--- config.mk ---
export PLATFORM = ihp-sg13g2
export DESIGN_NAME = m_fetch_buf
export DESIGN_NICKNAME = d
export VERILOG_FILES = /design/src/rtl/fetch_pkg.sv /design/src/rtl/m_fetch_fifo.sv /design/src/rtl/m_fetch_buf.sv
export SDC_FILE = /design/constraint.sdc
export NUM_CORES = 1
export LEC_CHECK = 0
export BUFFER_PORTS_ARGS = -buffer_cell sg13g2_buf_2
export CAP_MARGIN = 5
export CORE_UTILIZATION = 53
export CTS_CLUSTER_DIAMETER = 60
export DETAILED_ROUTE_END_ITERATION = 8
export GPL_TIMING_DRIVEN = 0
export PLACE_DENSITY = 0.83
export SETUP_SLACK_MARGIN = 0.05
export SYNTH_ARGS = -nofsm -noshare
export SYNTH_HDL_FRONTEND = slang
export SYNTH_SLANG_ARGS = --single-unit
--- constraint.sdc ---
create_clock -name w_clk -period 1.4 [get_ports w_clk]
set_input_delay 0.21 -clock w_clk [delete_from_list [all_inputs] [get_ports w_clk]]
set_output_delay 0.21 -clock w_clk [all_outputs]
set_load 0.01 [all_outputs]
--- src/rtl/fetch_pkg.sv ---
// Shared types and constants for the instruction fetch front end.
// Used by m_fetch_buf and m_fetch_fifo.
package fetch_pkg;

  localparam int XLEN = 32;

  localparam logic [XLEN-1:0] NOP = 32'h0000_0013;
  localparam logic [XLEN-1:0] PC_INC = 32'd4;

  typedef struct packed {
    logic [XLEN-1:0] ir;
    logic [XLEN-1:0] pc;
  } fetch_entry_t;

  function automatic logic [XLEN-1:0] pc_next(
    input logic [XLEN-1:0] pc
  );
    return pc + PC_INC;
  endfunction

  function automatic logic [XLEN-1:0] pc_align(
    input logic [XLEN-1:0] pc
  );
    return pc & ~32'h3;
  endfunction

endpackage

--- src/rtl/m_fetch_fifo.sv ---
// Small synchronous-reset FIFO of fetch entries.
// Flush has priority over push and pop; head is a zero-latency view.
module m_fetch_fifo
  import fetch_pkg::*;
#(
  parameter int DEPTH = 4
) (
  input  logic                       w_clk,
  input  logic                       w_rst,
  input  logic                       push,
  input  logic                       pop,
  input  logic                       flush,
  input  fetch_entry_t               din,
  output fetch_entry_t               dout,
  output logic                       full,
  output logic                       empty,
  output logic [$clog2(DEPTH+1)-1:0] count
);

  localparam int AW = (DEPTH > 1) ? $clog2(DEPTH) : 1;
  localparam int CW = $clog2(DEPTH + 1);

  fetch_entry_t    r_mem [DEPTH];
  logic [AW-1:0]   r_wp;
  logic [AW-1:0]   r_rp;
  logic [CW-1:0]   r_cnt;

  logic            w_do_push;
  logic            w_do_pop;

  assign full  = (r_cnt == CW'(DEPTH));
  assign empty = (r_cnt == '0);
  assign count = r_cnt;
  assign dout  = r_mem[r_rp];

  assign w_do_push = push & !full & !flush;
  assign w_do_pop  = pop & !empty & !flush;

  // Pointer and occupancy bookkeeping; flush empties the queue.
  always_ff @(posedge w_clk) begin
    if (w_rst || flush) begin
      r_wp  <= '0;
      r_rp  <= '0;
      r_cnt <= '0;
    end else begin
      if (w_do_push) r_wp <= r_wp + AW'(1);
      if (w_do_pop)  r_rp <= r_rp + AW'(1);
      unique case ({w_do_push, w_do_pop})
        2'b10:   r_cnt <= r_cnt + CW'(1);
        2'b01:   r_cnt <= r_cnt - CW'(1);
        default: r_cnt <= r_cnt;
      endcase
    end
  end

  // Entry storage; contents past the head are don't-care.
  always_ff @(posedge w_clk) begin
    if (!w_rst && w_do_push) begin
      r_mem[r_wp] <= din;
    end
  end

endmodule

--- src/rtl/m_fetch_buf.sv ---
// Fetch front end: in-order imem requests, response FIFO, redirect flush.
// Optional macro FETCH_PERF_EN adds bubble and discard counters.
module m_fetch_buf
  import fetch_pkg::*;
#(
  parameter int          DEPTH    = 4,
  parameter int          MAX_OUT  = 2,
  parameter logic [31:0] RESET_PC = 32'h0
) (
  input  logic        w_clk,
  input  logic        w_rst,
  input  logic        w_redirect,
  input  logic [31:0] w_tpc,
  output logic        o_imem_req,
  output logic [31:0] o_imem_addr,
  input  logic        i_imem_valid,
  input  logic [31:0] i_imem_rdata,
  output logic        o_v,
  output logic [31:0] o_ir,
  output logic [31:0] o_pc,
  input  logic        i_rdy
`ifdef FETCH_PERF_EN
  ,
  output logic [31:0] o_bubble_cnt,
  output logic [31:0] o_discard_cnt
`endif
);

  localparam int OW = $clog2(MAX_OUT + 1);
  localparam int CW = $clog2(DEPTH + 1);

  logic [31:0]   r_fpc;
  logic [31:0]   r_rpc;
  logic [OW-1:0] r_out;
  logic [OW-1:0] r_disc;

  logic [OW-1:0] w_out_nxt;
  logic [31:0]   w_tgt;
  logic          w_room;
  logic          w_drop;
  logic          w_push;
  logic          w_pop;

  logic [CW-1:0] w_cnt;
  logic          w_full;
  logic          w_empty;
  fetch_entry_t  w_head;
  fetch_entry_t  w_din;

  assign w_tgt = pc_align(w_tpc);

  // Space is reserved for every in-flight request.
  assign w_room = !w_full
                & ((32'(w_cnt) + 32'(r_out)) < 32'(DEPTH));

  assign o_imem_req = !w_rst
                    & !w_redirect
                    & (r_out < OW'(MAX_OUT))
                    & w_room;

  assign o_imem_addr = r_fpc;

  assign w_out_nxt = r_out
                   + OW'(o_imem_req)
                   - OW'(i_imem_valid);

  assign w_drop = i_imem_valid & (r_disc != '0);
  assign w_push = i_imem_valid & !w_drop & !w_redirect;
  assign w_pop  = o_v & i_rdy & !w_redirect;

  assign w_din.ir = i_imem_rdata;
  assign w_din.pc = r_rpc;

  m_fetch_fifo #(
    .DEPTH (DEPTH)
  ) u_fifo (
    .w_clk (w_clk),
    .w_rst (w_rst),
    .push  (w_push),
    .pop   (w_pop),
    .flush (w_redirect),
    .din   (w_din),
    .dout  (w_head),
    .full  (w_full),
    .empty (w_empty),
    .count (w_cnt)
  );

  assign o_v  = !w_empty;
  assign o_ir = w_empty ? NOP : w_head.ir;
  assign o_pc = w_empty ? 32'h0 : w_head.pc;

  // Fetch/response PCs plus outstanding and discard tracking.
  always_ff @(posedge w_clk) begin
    if (w_rst) begin
      r_fpc  <= RESET_PC;
      r_rpc  <= RESET_PC;
      r_out  <= '0;
      r_disc <= '0;
    end else begin
      r_out <= w_out_nxt;
      if (w_redirect) begin
        r_fpc  <= w_tgt;
        r_rpc  <= w_tgt;
        r_disc <= w_out_nxt;
      end else begin
        if (o_imem_req) r_fpc <= pc_next(r_fpc);
        if (w_push)     r_rpc <= pc_next(r_rpc);
        if (w_drop)     r_disc <= r_disc - OW'(1);
      end
    end
  end

`ifdef FETCH_PERF_EN
  logic [31:0] r_bubble;
  logic [31:0] r_dcnt;

  assign o_bubble_cnt  = r_bubble;
  assign o_discard_cnt = r_dcnt;

  // Saturating bubble and dropped-response counters.
  always_ff @(posedge w_clk) begin
    if (w_rst) begin
      r_bubble <= '0;
      r_dcnt   <= '0;
    end else begin
      if (!o_v && !w_redirect && r_bubble != '1)
        r_bubble <= r_bubble + 32'd1;
      if (w_drop && r_dcnt != '1)
        r_dcnt <= r_dcnt + 32'd1;
    end
  end
`endif

endmodule

## After elaboration in Yosys (flattened, before gate mapping)

Memories as Yosys holds them, arrays and structs flattened. A register that Yosys moved wholly into a read port is not among the register bits.
Index checks and enable logic that the tools add are counted.
Widths: inputs -> output; s select.

| storage, ports and cells | value |
|---|---|
| bits in registers | 75 |
| RAM bits | 256 |
| output and inout port bits | 98 |
| word-level logic and storage cells | 65 |
| memories | 1 |

| cells by class | value |
|---|---|
| add/sub/neg operators | 10 |
| order comparisons | 2 |
| eq/ne operators | 3 |
| muxes and demuxes | 13 |
| bitwise logic cells | 13 |
| reductions and logical operators | 14 |

Memory list:

| memory | words | width | rd ports | clocked after memory_dff | write ports | line | text |
|---|---|---|---|---|---|---|---|
| u_fifo.r_mem | 4 | 64 | 1 | 1 | 1 | m_fetch_fifo.sv:23 | `fetch_entry_t r_mem [DEPTH];` |

Operators by type and width:

| cell | count |
|---|---|
| $mux 32 | 6 |
| $add 32x3->32 const B | 2 |
| $and 1x1->1 | 13 |
| $reduce_bool 2->1 | 5 |
| $mux 2 | 4 |
| $pmux 3 s2 | 1 |
| $logic_not 1->1 | 5 |
| $add 2x1->2 const B | 2 |
| $add 3x2->4 | 1 |
| $lt 4x3->1 const B | 1 |
| $add 3x1->3 const B | 1 |
| $eq 3x3->1 const B | 1 |
| $logic_not 3->1 | 1 |
| $sub 3x1->3 const B | 1 |
| $add 2x1->2 | 1 |
| $eq 2x1->1 const B | 1 |
| $eq 2x2->1 const B | 1 |
| $lt 2x2->1 const B | 1 |
| $mux 1 | 2 |
| $reduce_or 2->1 | 1 |
| $sub 2x1->2 | 1 |
| $sub 2x1->2 const B | 1 |
| $logic_and 1x1->1 | 1 |
| $logic_or 1x1->1 | 1 |

## Depth between registers and ports, before layout

Gate-level depths: netlist of the first run.

| depth | value |
|---|---|
| word-level depth | 10 |
| gate-level depth with buffers | 11 |
| depth with buffers taken out | 7 |

## Hierarchy

Synthesis of the first run repeated with hierarchy kept, for this count alone.

| second synthesis, totals | value |
|---|---|
| cell total of the unflattened synthesis | 1182 |
| area, all modules | 29476.7 sq um |

By module, submodules not included:

| module | times used | cells an instance | area an instance (sq um) | seq. area each (sq um) |
|---|---|---|---|---|
| m_fetch_fifo | 1 | 678 | 21716.6 | 12982.0 |
| m_fetch_buf | 1 | 504 | 7760.2 | 3135.3 |

## Worst setup path after synthesis of the first run

No wires, ideal clock.

| timing | value |
|---|---|
| path kind | register to register |
| from | register r_rpc[11] |
| to | register r_rpc[27] |
| library setup time | 122 ps |
| data arrival time | 1370 ps |
| slack | -92 ps |
| cell stages (with the launch flop) | 10 |
| path buffers | 3 |
| cells stage by stage | dfrbpq_1 -> buf_8 -> nand4_1 -> or4_1 -> buf_4 -> nor4_2 -> buf_8 -> nand4_1 -> xor2_1 -> a21oi_2 |

| between the ends | value |
|---|---|
| longest elaborated chain between the ends | 3 |

Ends and longest elaborated chain:

| what | line | text |
|---|---|---|
| start, declared | m_fetch_buf.sv:33 | `logic [31:0] r_rpc;` |
| start signal, assigned | m_fetch_buf.sv:104 | `r_rpc <= w_tgt;` |
| start signal, assigned | m_fetch_buf.sv:108 | `if (w_push) r_rpc <= pc_next(r_rpc);` |
| $add 32x3->32 | fetch_pkg.sv:18 | `return pc + PC_INC;` |
| $mux 32 | m_fetch_buf.sv:108 |  |
| $mux 32 | m_fetch_buf.sv:102 | `if (w_redirect) begin` |

Every way passes these cells. The select of a mux whose other input is x is not followed.
A chain may end at the register's enable or synchronous reset.

## Worst setup path in the final report of the first run

| timing | value |
|---|---|
| from | register r_disc[0] |
| to | memory u_fifo.r_mem[0][35] (netlist bit) |

| between the ends | value |
|---|---|
| longest elaborated chain between the ends | 10 |

Ends and longest elaborated chain:

| what | line | text |
|---|---|---|
| start, declared | m_fetch_buf.sv:35 | `logic [OW-1:0] r_disc;` |
| start signal, assigned | m_fetch_buf.sv:105 | `r_disc <= w_out_nxt;` |
| start signal, assigned | m_fetch_buf.sv:109 | `if (w_drop) r_disc <= r_disc - OW'(1);` |
| $reduce_bool 2->1 | m_fetch_buf.sv:67 | `assign w_drop = i_imem_valid & (r_disc != '0);` |
| $and 1x1->1 | m_fetch_buf.sv:67 |  |
| $logic_not 1->1 | m_fetch_buf.sv:68 | `assign w_push = i_imem_valid & !w_drop & !w_redirect;` |
| $and 1x1->1 (2 in series) | m_fetch_buf.sv:68 |  |
| $and 1x1->1 (2 in series) | m_fetch_fifo.sv:36 | `assign w_do_push = push & !full & !flush;` |
| $logic_and 1x1->1 | m_fetch_fifo.sv:58 | `if (!w_rst && w_do_push) begin` |
| $mux 1 | m_fetch_fifo.sv:58 |  |
| $mux 1 (implied by the code) | m_fetch_fifo.sv:59 | `r_mem[r_wp] <= din;` |
| end, declared | m_fetch_fifo.sv:23 |  |

Every way passes these cells.

==> flow_summary_export.csv, run 1 <==
group,metric,value,unit
status,status,"finished with violations",
status,violations,"negative setup slack",
critical_path,cp_max_fo,8,
timing,finalSetupViolCount,325,
clock_tree,clk_path_buf_depth,3,
critical_path,path_buf_inv,6,
clock_tree,numCtsBuffers,53,
clock_tree,clkTransAtPathRegs,0.03,ns
finish,insertedDiodeCount,0,
synthesis,syn_avg_cell_area,22.97,um^2
timing,fin_skew,0.009909,ns
global_routing,grt_pass1_wl,93040,um
timing,max_freq,605.2,MHz
clock_tree,cts_tree,"built",
global_routing,antenna_found_initial,0,
placed_design,gp_congestion,0.5574,
timing,slew_viol_final,0,
pwr,leakagePower,1224,nW
synthesis,ys_types,36,
floorplan,die_y,265.7,um
floorplan,die_x,265.7,um
timing,period_share,118.0,%
global_routing,grt_pass1_vias,12285,
finish,layout.cells.most_common,"tiehi",
global_routing,grt_use_total,11.38,%
placed_design,place_inst,1784,
critical_path,end_kind,"register",
clock_tree,cts_root_buf,"buf_8",
clock_tree,cts.sinks,321,
floorplan,dieArea,70580,um^2
pwr,vdd_drop_max,15.07,mV
global_routing,grt_max_degree,9,
finish,mostFrequentLayoutCells,"tiehi, dfrbpq_1, mux2_1, buf_2, buf_1",
placed_design,dpl_cell_area,32630,um^2
critical_path,crit_chain,"nor2b_1 -> buf_2 -> nand2_2 -> or2_1 -> buf_8 -> nor4_1 -> buf_4 -> buf_1 -> buf_4 -> buf_8 -> mux2_1",
critical_path,r2r_cells,11,
pwr,powerDensity,630.0,nW/um^2
critical_path,worst-setup-path-type,"reg2reg",
pwr,p_int,20.46,mW
synthesis,synth_area,28200,um^2
synthesis,yosysTopAreaCellShare,55.76,%
drt,wire_per_inst,32.69,um
hold_path,min_path_type,"in2reg",
critical_path,max_stage_delay,0.19,ns
timing,hold_viol,0,
clock_tree,clk_latency,0.32,ns
critical_path,cp.required,1.59,ns
critical_path,crit_slowest_cell,"dfrbpq_2",
floorplan,ios,167,
pwr,p_clk_share,34.9,%
floorplan,initial_utilization,53.97,%
drt,via_count,11754,
drt,dr.pass1.iters,4,
critical_path,cp.arrival,1.84,ns
pwr,swShare,16.95,%
finish,nNetsFinal,2014,
synthesis,synth_seq_area_share,55.76,%
synthesis,synth.largest_area_cell,"dfrbpq_1",
drt,drt_wl_total,64050,um
synthesis,synth-warning-count,1,
pwr,combPwrFrac,8.4,%
finish,nFillCells,1882,
timing,rsz0062_at_grt,"true",
pwr,p_seq_share,56.7,%
floorplan,tapCellCount,0,
floorplan,core,52250,um^2
timing,timing.slew.headroom,84.49,%
drt,drc_errors,0,
critical_path,critPathLaunchType,"register",
job,drv_cap,0,
synthesis,synth_top_flop_cell,"dfrbpq_1",
synthesis,synth_area_leaders,"dfrbpq_1, mux2_1, mux4_1, and2_1, buf_1",
pwr,switchingPower,4.176,mW
finish,multi_input_area,11450,um^2
drt,via_per_inst,6.000,
clock_tree,ctsHoldBuffers,0,
finish,syn2layout_area_growth,38.65,%
global_routing,grt_overflow_total,0,
floorplan,row_count,60,
finish,final_cell_count_no_fill,1959,
synthesis,synth-seq-cells,321,
hold_path,worstHoldPathCells,3,
pwr,p_total,24.64,mW
timing,drv_fanout,0,
critical_path,path_delay_family,"buffers and inverters",
finish,fin_area,39100,um^2
placed_design,hpwl,43160,um
drt,first_iter_violations,857,
critical_path,worst-path-stages,11,
placed_design,io_buffers,158,
drt,drtAntennaViolNets,0,
finish,layout-drive-gt1-share,23.28,%
synthesis,syn_inst,1228,
finish,seqCellArea,15770,um^2
timing,finalWorstSetupSlack,-0.2523,ns
clock_tree,htreeDepth,3,
timing,worstMarginPinSlew,0.3888,ns
timing,fin_crit,1.652,ns
cell usage after synthesis, types with 2 or more instances:
master and n:
nor4_1 9, nor2_1 64, a21o_1 6, xor2_1 14
inv_1 17, nand2_1 60, and2_1 71, and3_1 8
buf_1 79, buf_2 24, nor4_2 2, xnor2_1 21
nand4_1 14, buf_4 12, nand3_1 24, a221oi_1 10
nor3_2 2, dfrbpq_1 321, mux2_1 250, nor2b_1 12
or4_1 4, or2_1 7, mux4_1 62, and4_1 7
o21ai_1 32, nand2b_1 4, a21oi_1 42, nand3b_1 2
nor3_1 27, buf_8 5, a22oi_1 11
stage by stage:
step	worst slack, ns	util, %	setup TNS (ns)	hold slack (ns)
final	-0.2523	74.83	-31.27	0.09357
after global routing	-0.3958	74.83	-56.69	0.06351
after CTS	-0.2996	73.59	-13.71	0.06554
after detailed placement	-0.7065	62.44	-159.81	0.2786
after global placement	-0.4192	61.40	-74.19	0.2715
after floorplan	-0.03961	-	-0.06729	0.2622
timing repair:
action,CTS,global route
setup buffers,86,38
pin swaps,56,32
endpoints found under the setup margin,361,360
resized for setup,331,60
cells by family after synthesis:
family	synth area share, %
compound gates	3.640
xor+xnor	1.801
buf+inv	4.169
flops	55.76
mux	24.46
other cells	0.05147
simple gates	10.11
state kept, by name, indices dropped and copies added, names as in the netlist, named ones only:
register      count
r_rpc            30
u_fifo.count      3
r_disc            2
u_fifo.r_wp       2
u_fifo.r_mem    248
o_imem_addr      30
u_fifo.r_rp       2
r_out             2
per-layer routing:
layer	routed length, um	vias up	track usage, %	share of wire, %
Metal1	-	5834	-	-
Metal4	3855	6	0.6643	6.0
Metal5	19	-	0	0.030
Metal2	33470	5449	28.49	52
Metal3	26700	465	17.49	42
area by class of cell:
class | count | area share, %
tie cells | 325 | 6.032
repair buffers | 351 | 12.80
inverters | 17 | 0.2830
clock buffers | 60 | 6.348
multi-input cells | 768 | 29.27
clock inverters | 9 | 0.1763
plain buffers | 108 | 4.752
flip-flops and latches | 321 | 40.33
power by group through the flow:
| stage | sequential, mW | combinational, mW | clock [mW] |
|---|---|---|---|
| after floorplan | 13.9 | 1.31 | 0 |
| after global placement | 14.0 | 1.71 | 0 |
| after detailed placement | 14.0 | 1.81 | 0 |
| after CTS | 13.9 | 1.95 | 8.55 |
| after global routing | 14.0 | 2.23 | 8.92 |
| final | 14.0 | 2.08 | 8.59 |
worst reg2reg max path: cells and delay by family, from the launching register on:
| kind | cells | stage delay [ns] |
|---|---|---|
| buffers and inverters | 6 | 0.74 |
| AND/OR/NAND/NOR | 4 | 0.41 |
| flip-flops | 1 | 0.19 |
| multiplexers | 1 | 0.18 |
final timing paths:
path | from | end | slack (ns)
max | r_disc[0] | u_fifo.r_mem[0][35] | -0.25
min | w_tpc[21] | o_imem_addr[21] | 0.09
max reg2reg | r_disc[0] | u_fifo.r_mem[0][35] | -0.25
min reg2reg | u_fifo.r_mem[3][13] | u_fifo.r_mem[3][13] | 0.28
Note: power is estimated with default switching activity, not from simulation.
==> run 2: changes to the inputs <==
ABC_AREA = 1   (was default)
CTS_BUF_LIST = sg13g2_buf_16   (was default)
==> run 2 against run 1 <==
Compared with the run above: die area increased by 1.6%; the run still ends with negative setup slack unresolved; clock skew rose by 0.0019 ns; sequential cell count unchanged; critical path type unchanged; routed wire length grew 66%; non-clock buffer count rose by 158.
==> flow_summary_export.csv, run 2 <==
group,metric,value,unit
floorplan,die_y,267.8,um
finish,top_register,"u_fifo.r_mem",
global_routing,grt_overflow_total,0,
status,status,"finished with violations",
critical_path,cp.required,1.55,ns
floorplan,tapCellCount,0,
synthesis,synth_seq_area_share,54.77,%
timing,finalSetupViolCount,363,
floorplan,initial_utilization,53.60,%
critical_path,cp.arrival,2.58,ns
drt,drtAntennaViolNets,0,
floorplan,ios,167,
synthesis,synth_top_flop_cell,"dfrbpq_1",
hold_path,min_path_type,"in2reg",
clock_tree,cts_tree,"built",
critical_path,end_kind,"register",
placed_design,gp_congestion,0.5472,
finish,final_cell_count_no_fill,2757,
synthesis,ys_types,28,
critical_path,cp_max_fo,4,
finish,mostFrequentLayoutCells,"o21ai_1, tiehi, dfrbpq_1, nand2_1, buf_2",
synthesis,synth_commonest_cells,"o21ai_1, dfrbpq_1, nand2_1",
drt,via_count,19259,
critical_path,max_stage_delay,0.19,ns
synthesis,synth.largest_area_cell,"dfrbpq_1",
global_routing,grt_max_degree,9,
pwr,vdd_drop_max,24.05,mV
timing,max_freq,410.6,MHz
timing,worstMarginPinSlew,0.2745,ns
pwr,powerDensity,576.8,nW/um^2
critical_path,critPathLaunchType,"register",
drt,drt_wl_total,106400,um
drt,wl_metal3,39790,um
hold_path,worstHoldPathCells,3,
synthesis,synth_area_leaders,"dfrbpq_1, o21ai_1, nand2_1, a21oi_1, nand2b_1",
job,drv_cap,0,
global_routing,grt_use_total,15.88,%
clock_tree,cts.sinks,321,
finish,layout-drive-gt1-share,22.96,%
clock_tree,clk_path_buf_depth,3,
global_routing,grt_use_metal3,21.60,%
critical_path,crit_chain,"nand2_2 -> nor3_2 -> buf_1 -> nand4_1 -> buf_2 -> nor3_2 -> nand4_1 -> buf_2 -> nor3_2 -> nand4_1 -> buf_4 -> nor3_2 -> nand3_1 -> nor3_2 -> nand3_1 -> buf_2 -> buf_8 -> nor2_2 -> nand2_2 -> nand2_1 -> nand3_1 -> a21oi_1",
drt,dr.pass1.iters,5,
clock_tree,cts_root_buf,"buf_16",
finish,largest_reg_flops,248,
synthesis,syn_inst,1891,
drt,via_per_inst,6.985,
timing,period_share,174.0,%
timing,rsz0062_at_grt,"true",
placed_design,place_inst,2499,
clock_tree,ctsHoldBuffers,0,
floorplan,dieArea,71700,um^2
critical_path,worst-setup-path-type,"reg2reg",
finish,layout.cells.most_common,"o21ai_1",
placed_design,io_buffers,159,
critical_path,cpMostUsedCell,"nor3_2",
critical_path,worstReg2RegStart,"r_rpc[3]",
floorplan,row_count,61,
global_routing,busiest_layer,"Metal2",
critical_path,reg2reg_slack,-1.04,ns
drt,wire_per_inst,38.58,um
finish,nNetsFinal,2813,
timing,fin_crit,2.435,ns
drt,metal2Wirelength,47570,um
floorplan,die_x,267.8,um
finish,syn2layout_area_growth,53.20,%
status,violations,"negative setup slack",
timing,finalWorstSetupSlack,-1.035,ns
global_routing,use_metal4,3.113,%
clock_tree,numCtsBuffers,51,
global_routing,antenna_found_initial,0,
timing,slew_viol_final,0,
floorplan,core,53570,um^2
synthesis,syn_avg_cell_area,15.18,um^2
pwr,leakagePower,1098,nW
global_routing,grt_pass1_wl,132500,um
synthesis,yosysMostFrequentCell,"o21ai_1",
timing,drv_fanout,0,
critical_path,worst_r2r_endpoint,"r_rpc[29]",
drt,wl_metal4,18670,um
timing,hold_viol,0,
finish,insertedDiodeCount,0,
critical_path,crit_slowest_cell,"dfrbpq_2",
hold_path,worstHoldStart,"w_tpc[8]",
global_routing,grt_pass1_vias,17046,
synthesis,synth-warning-count,1,
synthesis,synth_area,28710,um^2
drt,first_iter_violations,2215,
finish,utilization,82.12,%
synthesis,synth-seq-cells,321,
timing,timing.slew.headroom,89.05,%
clock_tree,htreeDepth,3,
global_routing,use_metal2,41.32,%
timing,fin_skew,0.01186,ns
placed_design,hpwl,53980,um
clock_tree,clkTransAtPathRegs,0.03,ns
synthesis,yosysTopAreaCellShare,54.77,%
critical_path,r2r_cells,22,
clock_tree,clk_latency,0.28,ns
hold_path,hold-path-endpoint,"r_rpc[8]",
drt,drc_errors,0,
-- run 2: cell types whose count changed after synthesis, sizes merged, moves of 28 or more --
cell / change
a22oi: +28
mux4: -62
nand2b: +122
nand3: +74
inv: +170
nand2: +247
mux2: -250
a21oi: +159
o21ai: +331
and2: -64
-- run 2: stage by stage --
step	hold slack, ns	area [um^2]	setup WS (ns)	power, mW	TNS (ns)
final	0.1430	43990	-1.035	25.38	-181.31
after global routing	0.1260	43990	-1.296	25.76	-224.68
after CTS	0.1152	41580	-1.059	24.54	-107.14
after detailed placement	0.2785	34500	-1.317	15.49	-306.34
after global placement	0.2742	33590	-1.158	15.33	-114.11
after floorplan	0.2648	32150	-0.8114	14.89	-13.58
-- run 2: per-layer routing --
metal	vias to the layer above	share of wire, %
Metal1	7954	-
Metal2	9157	45
Metal3	2090	37
Metal4	58	18
Metal5	-	0.30
-- run 2: timing repair --
| item | CTS | global route |
|---|---|---|
| gates cloned | 0 | 0 |
| resized for setup | 482 | 234 |
| pin swaps | 81 | 73 |
| setup buffers | 163 | 131 |
| endpoints found under the setup margin | 384 | 383 |
-- run 2: area by class of cell --
type | count | area (um^2)
Inverter | 187 | 1081
Buffer | 132 | 3026
Fill cell | 1583 | 9576
Sequential cell | 321 | 15750
Tie cell | 325 | 2359
Clock inverter | 9 | 61.69
Multi-Input combinational cell | 1241 | 11350
Timing Repair Buffer | 485 | 7778
Clock buffer | 57 | 2586
-- run 2: critical path, delay by kind of cell, from the launching register on --
kind            cells  cell delay, ns
flops               1            0.19
simple gates       15            1.41
compound gates      1            0.08
buf+inv             6            0.61
-- run 2: power breakdown --
| group | internal (mW) | switching, mW | total, mW |
|---|---|---|---|
| logic | 0.977 | 1.40 | 2.38 |
| registers | 13.4 | 0.359 | 13.8 |
| clock network | 5.95 | 3.25 | 9.20 |
-- run 2: cell families (layout without fill, tap and decap cells) --
logic type,Yosys count,count (layout),synth area share [%]
XOR/XNOR,11,11,0.5561
buffers and inverters,327,870,7.166
AND/OR/NAND/NOR,615,615,17.60
flip-flops,321,321,54.77
AO/OA/AOI/OAI,615,615,19.86
other,2,325,0.05055
-- run 2: worst max-delay path by stage --
stage | from | to | slack (ns) | cells past startpoint
after floorplan | r_rpc[3] | r_rpc[31] | -0.81 | 19
after global placement | r_rpc[3] | r_rpc[31] | -1.16 | 19
after detailed placement | r_rpc[3] | r_rpc[31] | -1.32 | 19
after CTS | r_rpc[2] | r_rpc[31] | -1.06 | 20
after global routing | r_rpc[2] | r_rpc[29] | -1.30 | 22
final | r_rpc[3] | r_rpc[29] | -1.04 | 22
==> run 3: changes to the inputs <==
CAP_MARGIN = 10   (was 5)
CELL_PAD_IN_SITES_DETAIL_PLACEMENT = 2   (was default)
CELL_PAD_IN_SITES_GLOBAL_PLACEMENT = 2   (was default)
CORE_UTILIZATION = 35   (was 53)
==> run 3 against run 2 <==
Compared with the run above: the run still ends with negative setup slack unresolved; cell count increased by 1.7%; non-clock buffer count is 15 higher; final area is 5.6% higher; die area increased by 44%; total power rose by 9.8%; clock skew up 0.0051 ns; sequential cell count unchanged; combinational power increased by 17%; sequential share of layout area shrank 1.9 points; first-iteration DRC count fell by 18%; critical path type unchanged; largest cell class unchanged; largest power group unchanged.
==> flow_summary_export.csv, run 3 (synthesis results as in run 2) <==
group,metric,value,unit
critical_path,worst_r2r_endpoint,"r_rpc[31]",
critical_path,crit_path_end,"r_rpc[31]",
critical_path,worstReg2RegStart,"r_rpc[3]",
timing,timing.slew.headroom,86.49,%
timing,worstMarginPinSlew,0.3389,ns
timing,hold_viol,0,
pwr,p_total,27.86,mW
placed_design,place_inst,2499,
clock_tree,cts.sinks,321,
floorplan,tapCellCount,0,
finish,seqCellArea,15750,um^2
pwr,vdd_drop_max,13.76,mV
finish,layout-drive-gt1-share,27.39,%
clock_tree,clk_path_buf_depth,3,
status,violations,"negative setup slack",
critical_path,crit_chain,"nand2_2 -> buf_8 -> nor3_2 -> nand4_1 -> nor3_2 -> nand4_1 -> buf_2 -> nor3_2 -> nand4_1 -> buf_4 -> nor3_2 -> nand3_1 -> nor3_2 -> nand3_1 -> buf_2 -> nor3_2 -> buf_2 -> nand2_2 -> nand2_2 -> nand3_1 -> a21oi_1",
finish,nNetsFinal,2837,
clock_tree,cts_root_buf,"buf_16",
global_routing,grt_use_total,14.45,%
placed_design,gp_congestion,0.5065,
drt,drt_wl_total,133100,um
global_routing,grt_overflow_total,0,
finish,multi_input_area,11600,um^2
pwr,powerDensity,599.9,nW/um^2
finish,top_register,"u_fifo.r_mem",
floorplan,core,81100,um^2
job,drv_cap,0,
finish,insertedDiodeCount,0,
critical_path,crit_slowest_cell,"dfrbpq_2",
critical_path,critPathLaunchType,"register",
status,status,"finished with violations",
floorplan,dieArea,103300,um^2
floorplan,initial_utilization,35.40,%
timing,finalWorstSetupSlack,-1.249,ns
timing,setup_tns,-237.56,ns
timing,period_share,189.2,%
drt,via_per_inst,6.710,
timing,max_freq,377.6,MHz
critical_path,cp.arrival,2.81,ns
drt,drtAntennaViolNets,0,
critical_path,worst-setup-path-type,"reg2reg",
floorplan,die_y,321.4,um
placed_design,hpwl,66820,um
critical_path,cpMostUsedCell,"nor3_2",
timing,drv_fanout,0,
hold_path,min_path_type,"in2reg",
global_routing,antenna_found_initial,0,
critical_path,cp_max_fo,3,
clock_tree,htreeDepth,3,
finish,largest_reg_flops,248,
timing,fin_skew,0.01697,ns
floorplan,die_x,321.4,um
critical_path,cp-startpoint,"r_rpc[3]",
global_routing,grt_pass1_wl,165000,um
floorplan,ios,167,
critical_path,reg2reg_slack,-1.25,ns
global_routing,grt_max_degree,9,
critical_path,r2r_cells,21,
placed_design,post-place-ws,-1.470,ns
placed_design,io_buffers,159,
drt,via_count,18814,
drt,wire_per_inst,47.45,um
finish,mostFrequentLayoutCells,"o21ai_1, tiehi, dfrbpq_1, nand2_1, buf_16",
clock_tree,numCtsBuffers,60,
finish,final_cell_count_no_fill,2804,
timing,finalSetupViolCount,382,
clock_tree,ctsHoldBuffers,0,
timing,fin_crit,2.649,ns
drt,drc_errors,0,
finish,nFillCells,4680,
floorplan,row_count,75,
timing,rsz0062_at_grt,"true",
pwr,leakagePower,2565,nW
clock_tree,clkTransAtPathRegs,0.03,ns
drt,dr.pass1.iters,5,
finish,layout.cells.most_common,"o21ai_1",
global_routing,grt_pass1_vias,18317,
critical_path,max_stage_delay,0.19,ns
finish,syn2layout_area_growth,61.72,%
timing,slew_viol_final,0,
drt,first_iter_violations,1809,
critical_path,cp.required,1.57,ns
clock_tree,clk_latency,0.31,ns
finish,utilization,57.26,%
clock_tree,cts_tree,"built",
critical_path,end_kind,"register",
## run 3: what timing repair did
item,in CTS,in global routing
setup endpoints to repair,385,384
pin swaps,87,98
gates resized for setup,530,387
setup buffers,191,105
## run 3: worst min-delay path by stage
stage | startpoint | to | slack, ns | depth (start not counted)
final | w_tpc[8] | r_rpc[8] | 0.14 | 3
after global routing | i_imem_rdata[8] | u_fifo.r_mem[2][40] | 0.11 | 3
after CTS | i_imem_rdata[9] | u_fifo.r_mem[1][41] | 0.12 | 3
after detailed placement | u_fifo.r_mem[1][14] | u_fifo.r_mem[1][14] | 0.28 | 2
after global placement | u_fifo.r_mem[0][56] | u_fifo.r_mem[0][56] | 0.27 | 2
after floorplan | u_fifo.r_mem[0][3] | u_fifo.r_mem[0][3] | 0.26 | 2
## run 3: critical path, delay by kind of cell, from the launching register on
| kind | cells | cell delay [ns] |
|---|---|---|
| buf+inv | 5 | 0.57 |
| flops | 1 | 0.19 |
| compound gates | 1 | 0.08 |
| simple gates | 15 | 1.68 |
## run 3: report_power, final
part,total (mW),switching (mW),internal [mW]
clock,11.2,3.94,7.28
sequential,13.9,0.416,13.4
combinational,2.78,1.60,1.18
## run 3: through the flow
step	hold slack (ns)	cell area (um^2)
after floorplan	0.2648	32150
final	0.1423	46440
after global routing	0.1121	46440
after CTS	0.1193	43250
after detailed placement	0.2789	34500
after global placement	0.2749	33590
## run 3: cell type report
type	count	share of cell area, %
Buffer	129	7.142
Multi-Input combinational cell	1241	24.97
Inverter	187	2.348
Clock inverter	29	0.4884
Timing Repair Buffer	503	19.32
Clock buffer	69	6.740
Tie cell	325	5.079
Sequential cell	321	33.91
## run 3: metal layers
metal | track usage, % | vias up | routed length (um)
Metal2 | 39.78 | 9806 | 73310
Metal1 | - | 8019 | -
Metal4 | 1.449 | 8 | 10500
Metal5 | 0 | - | 85
Metal3 | 18.81 | 981 | 49160
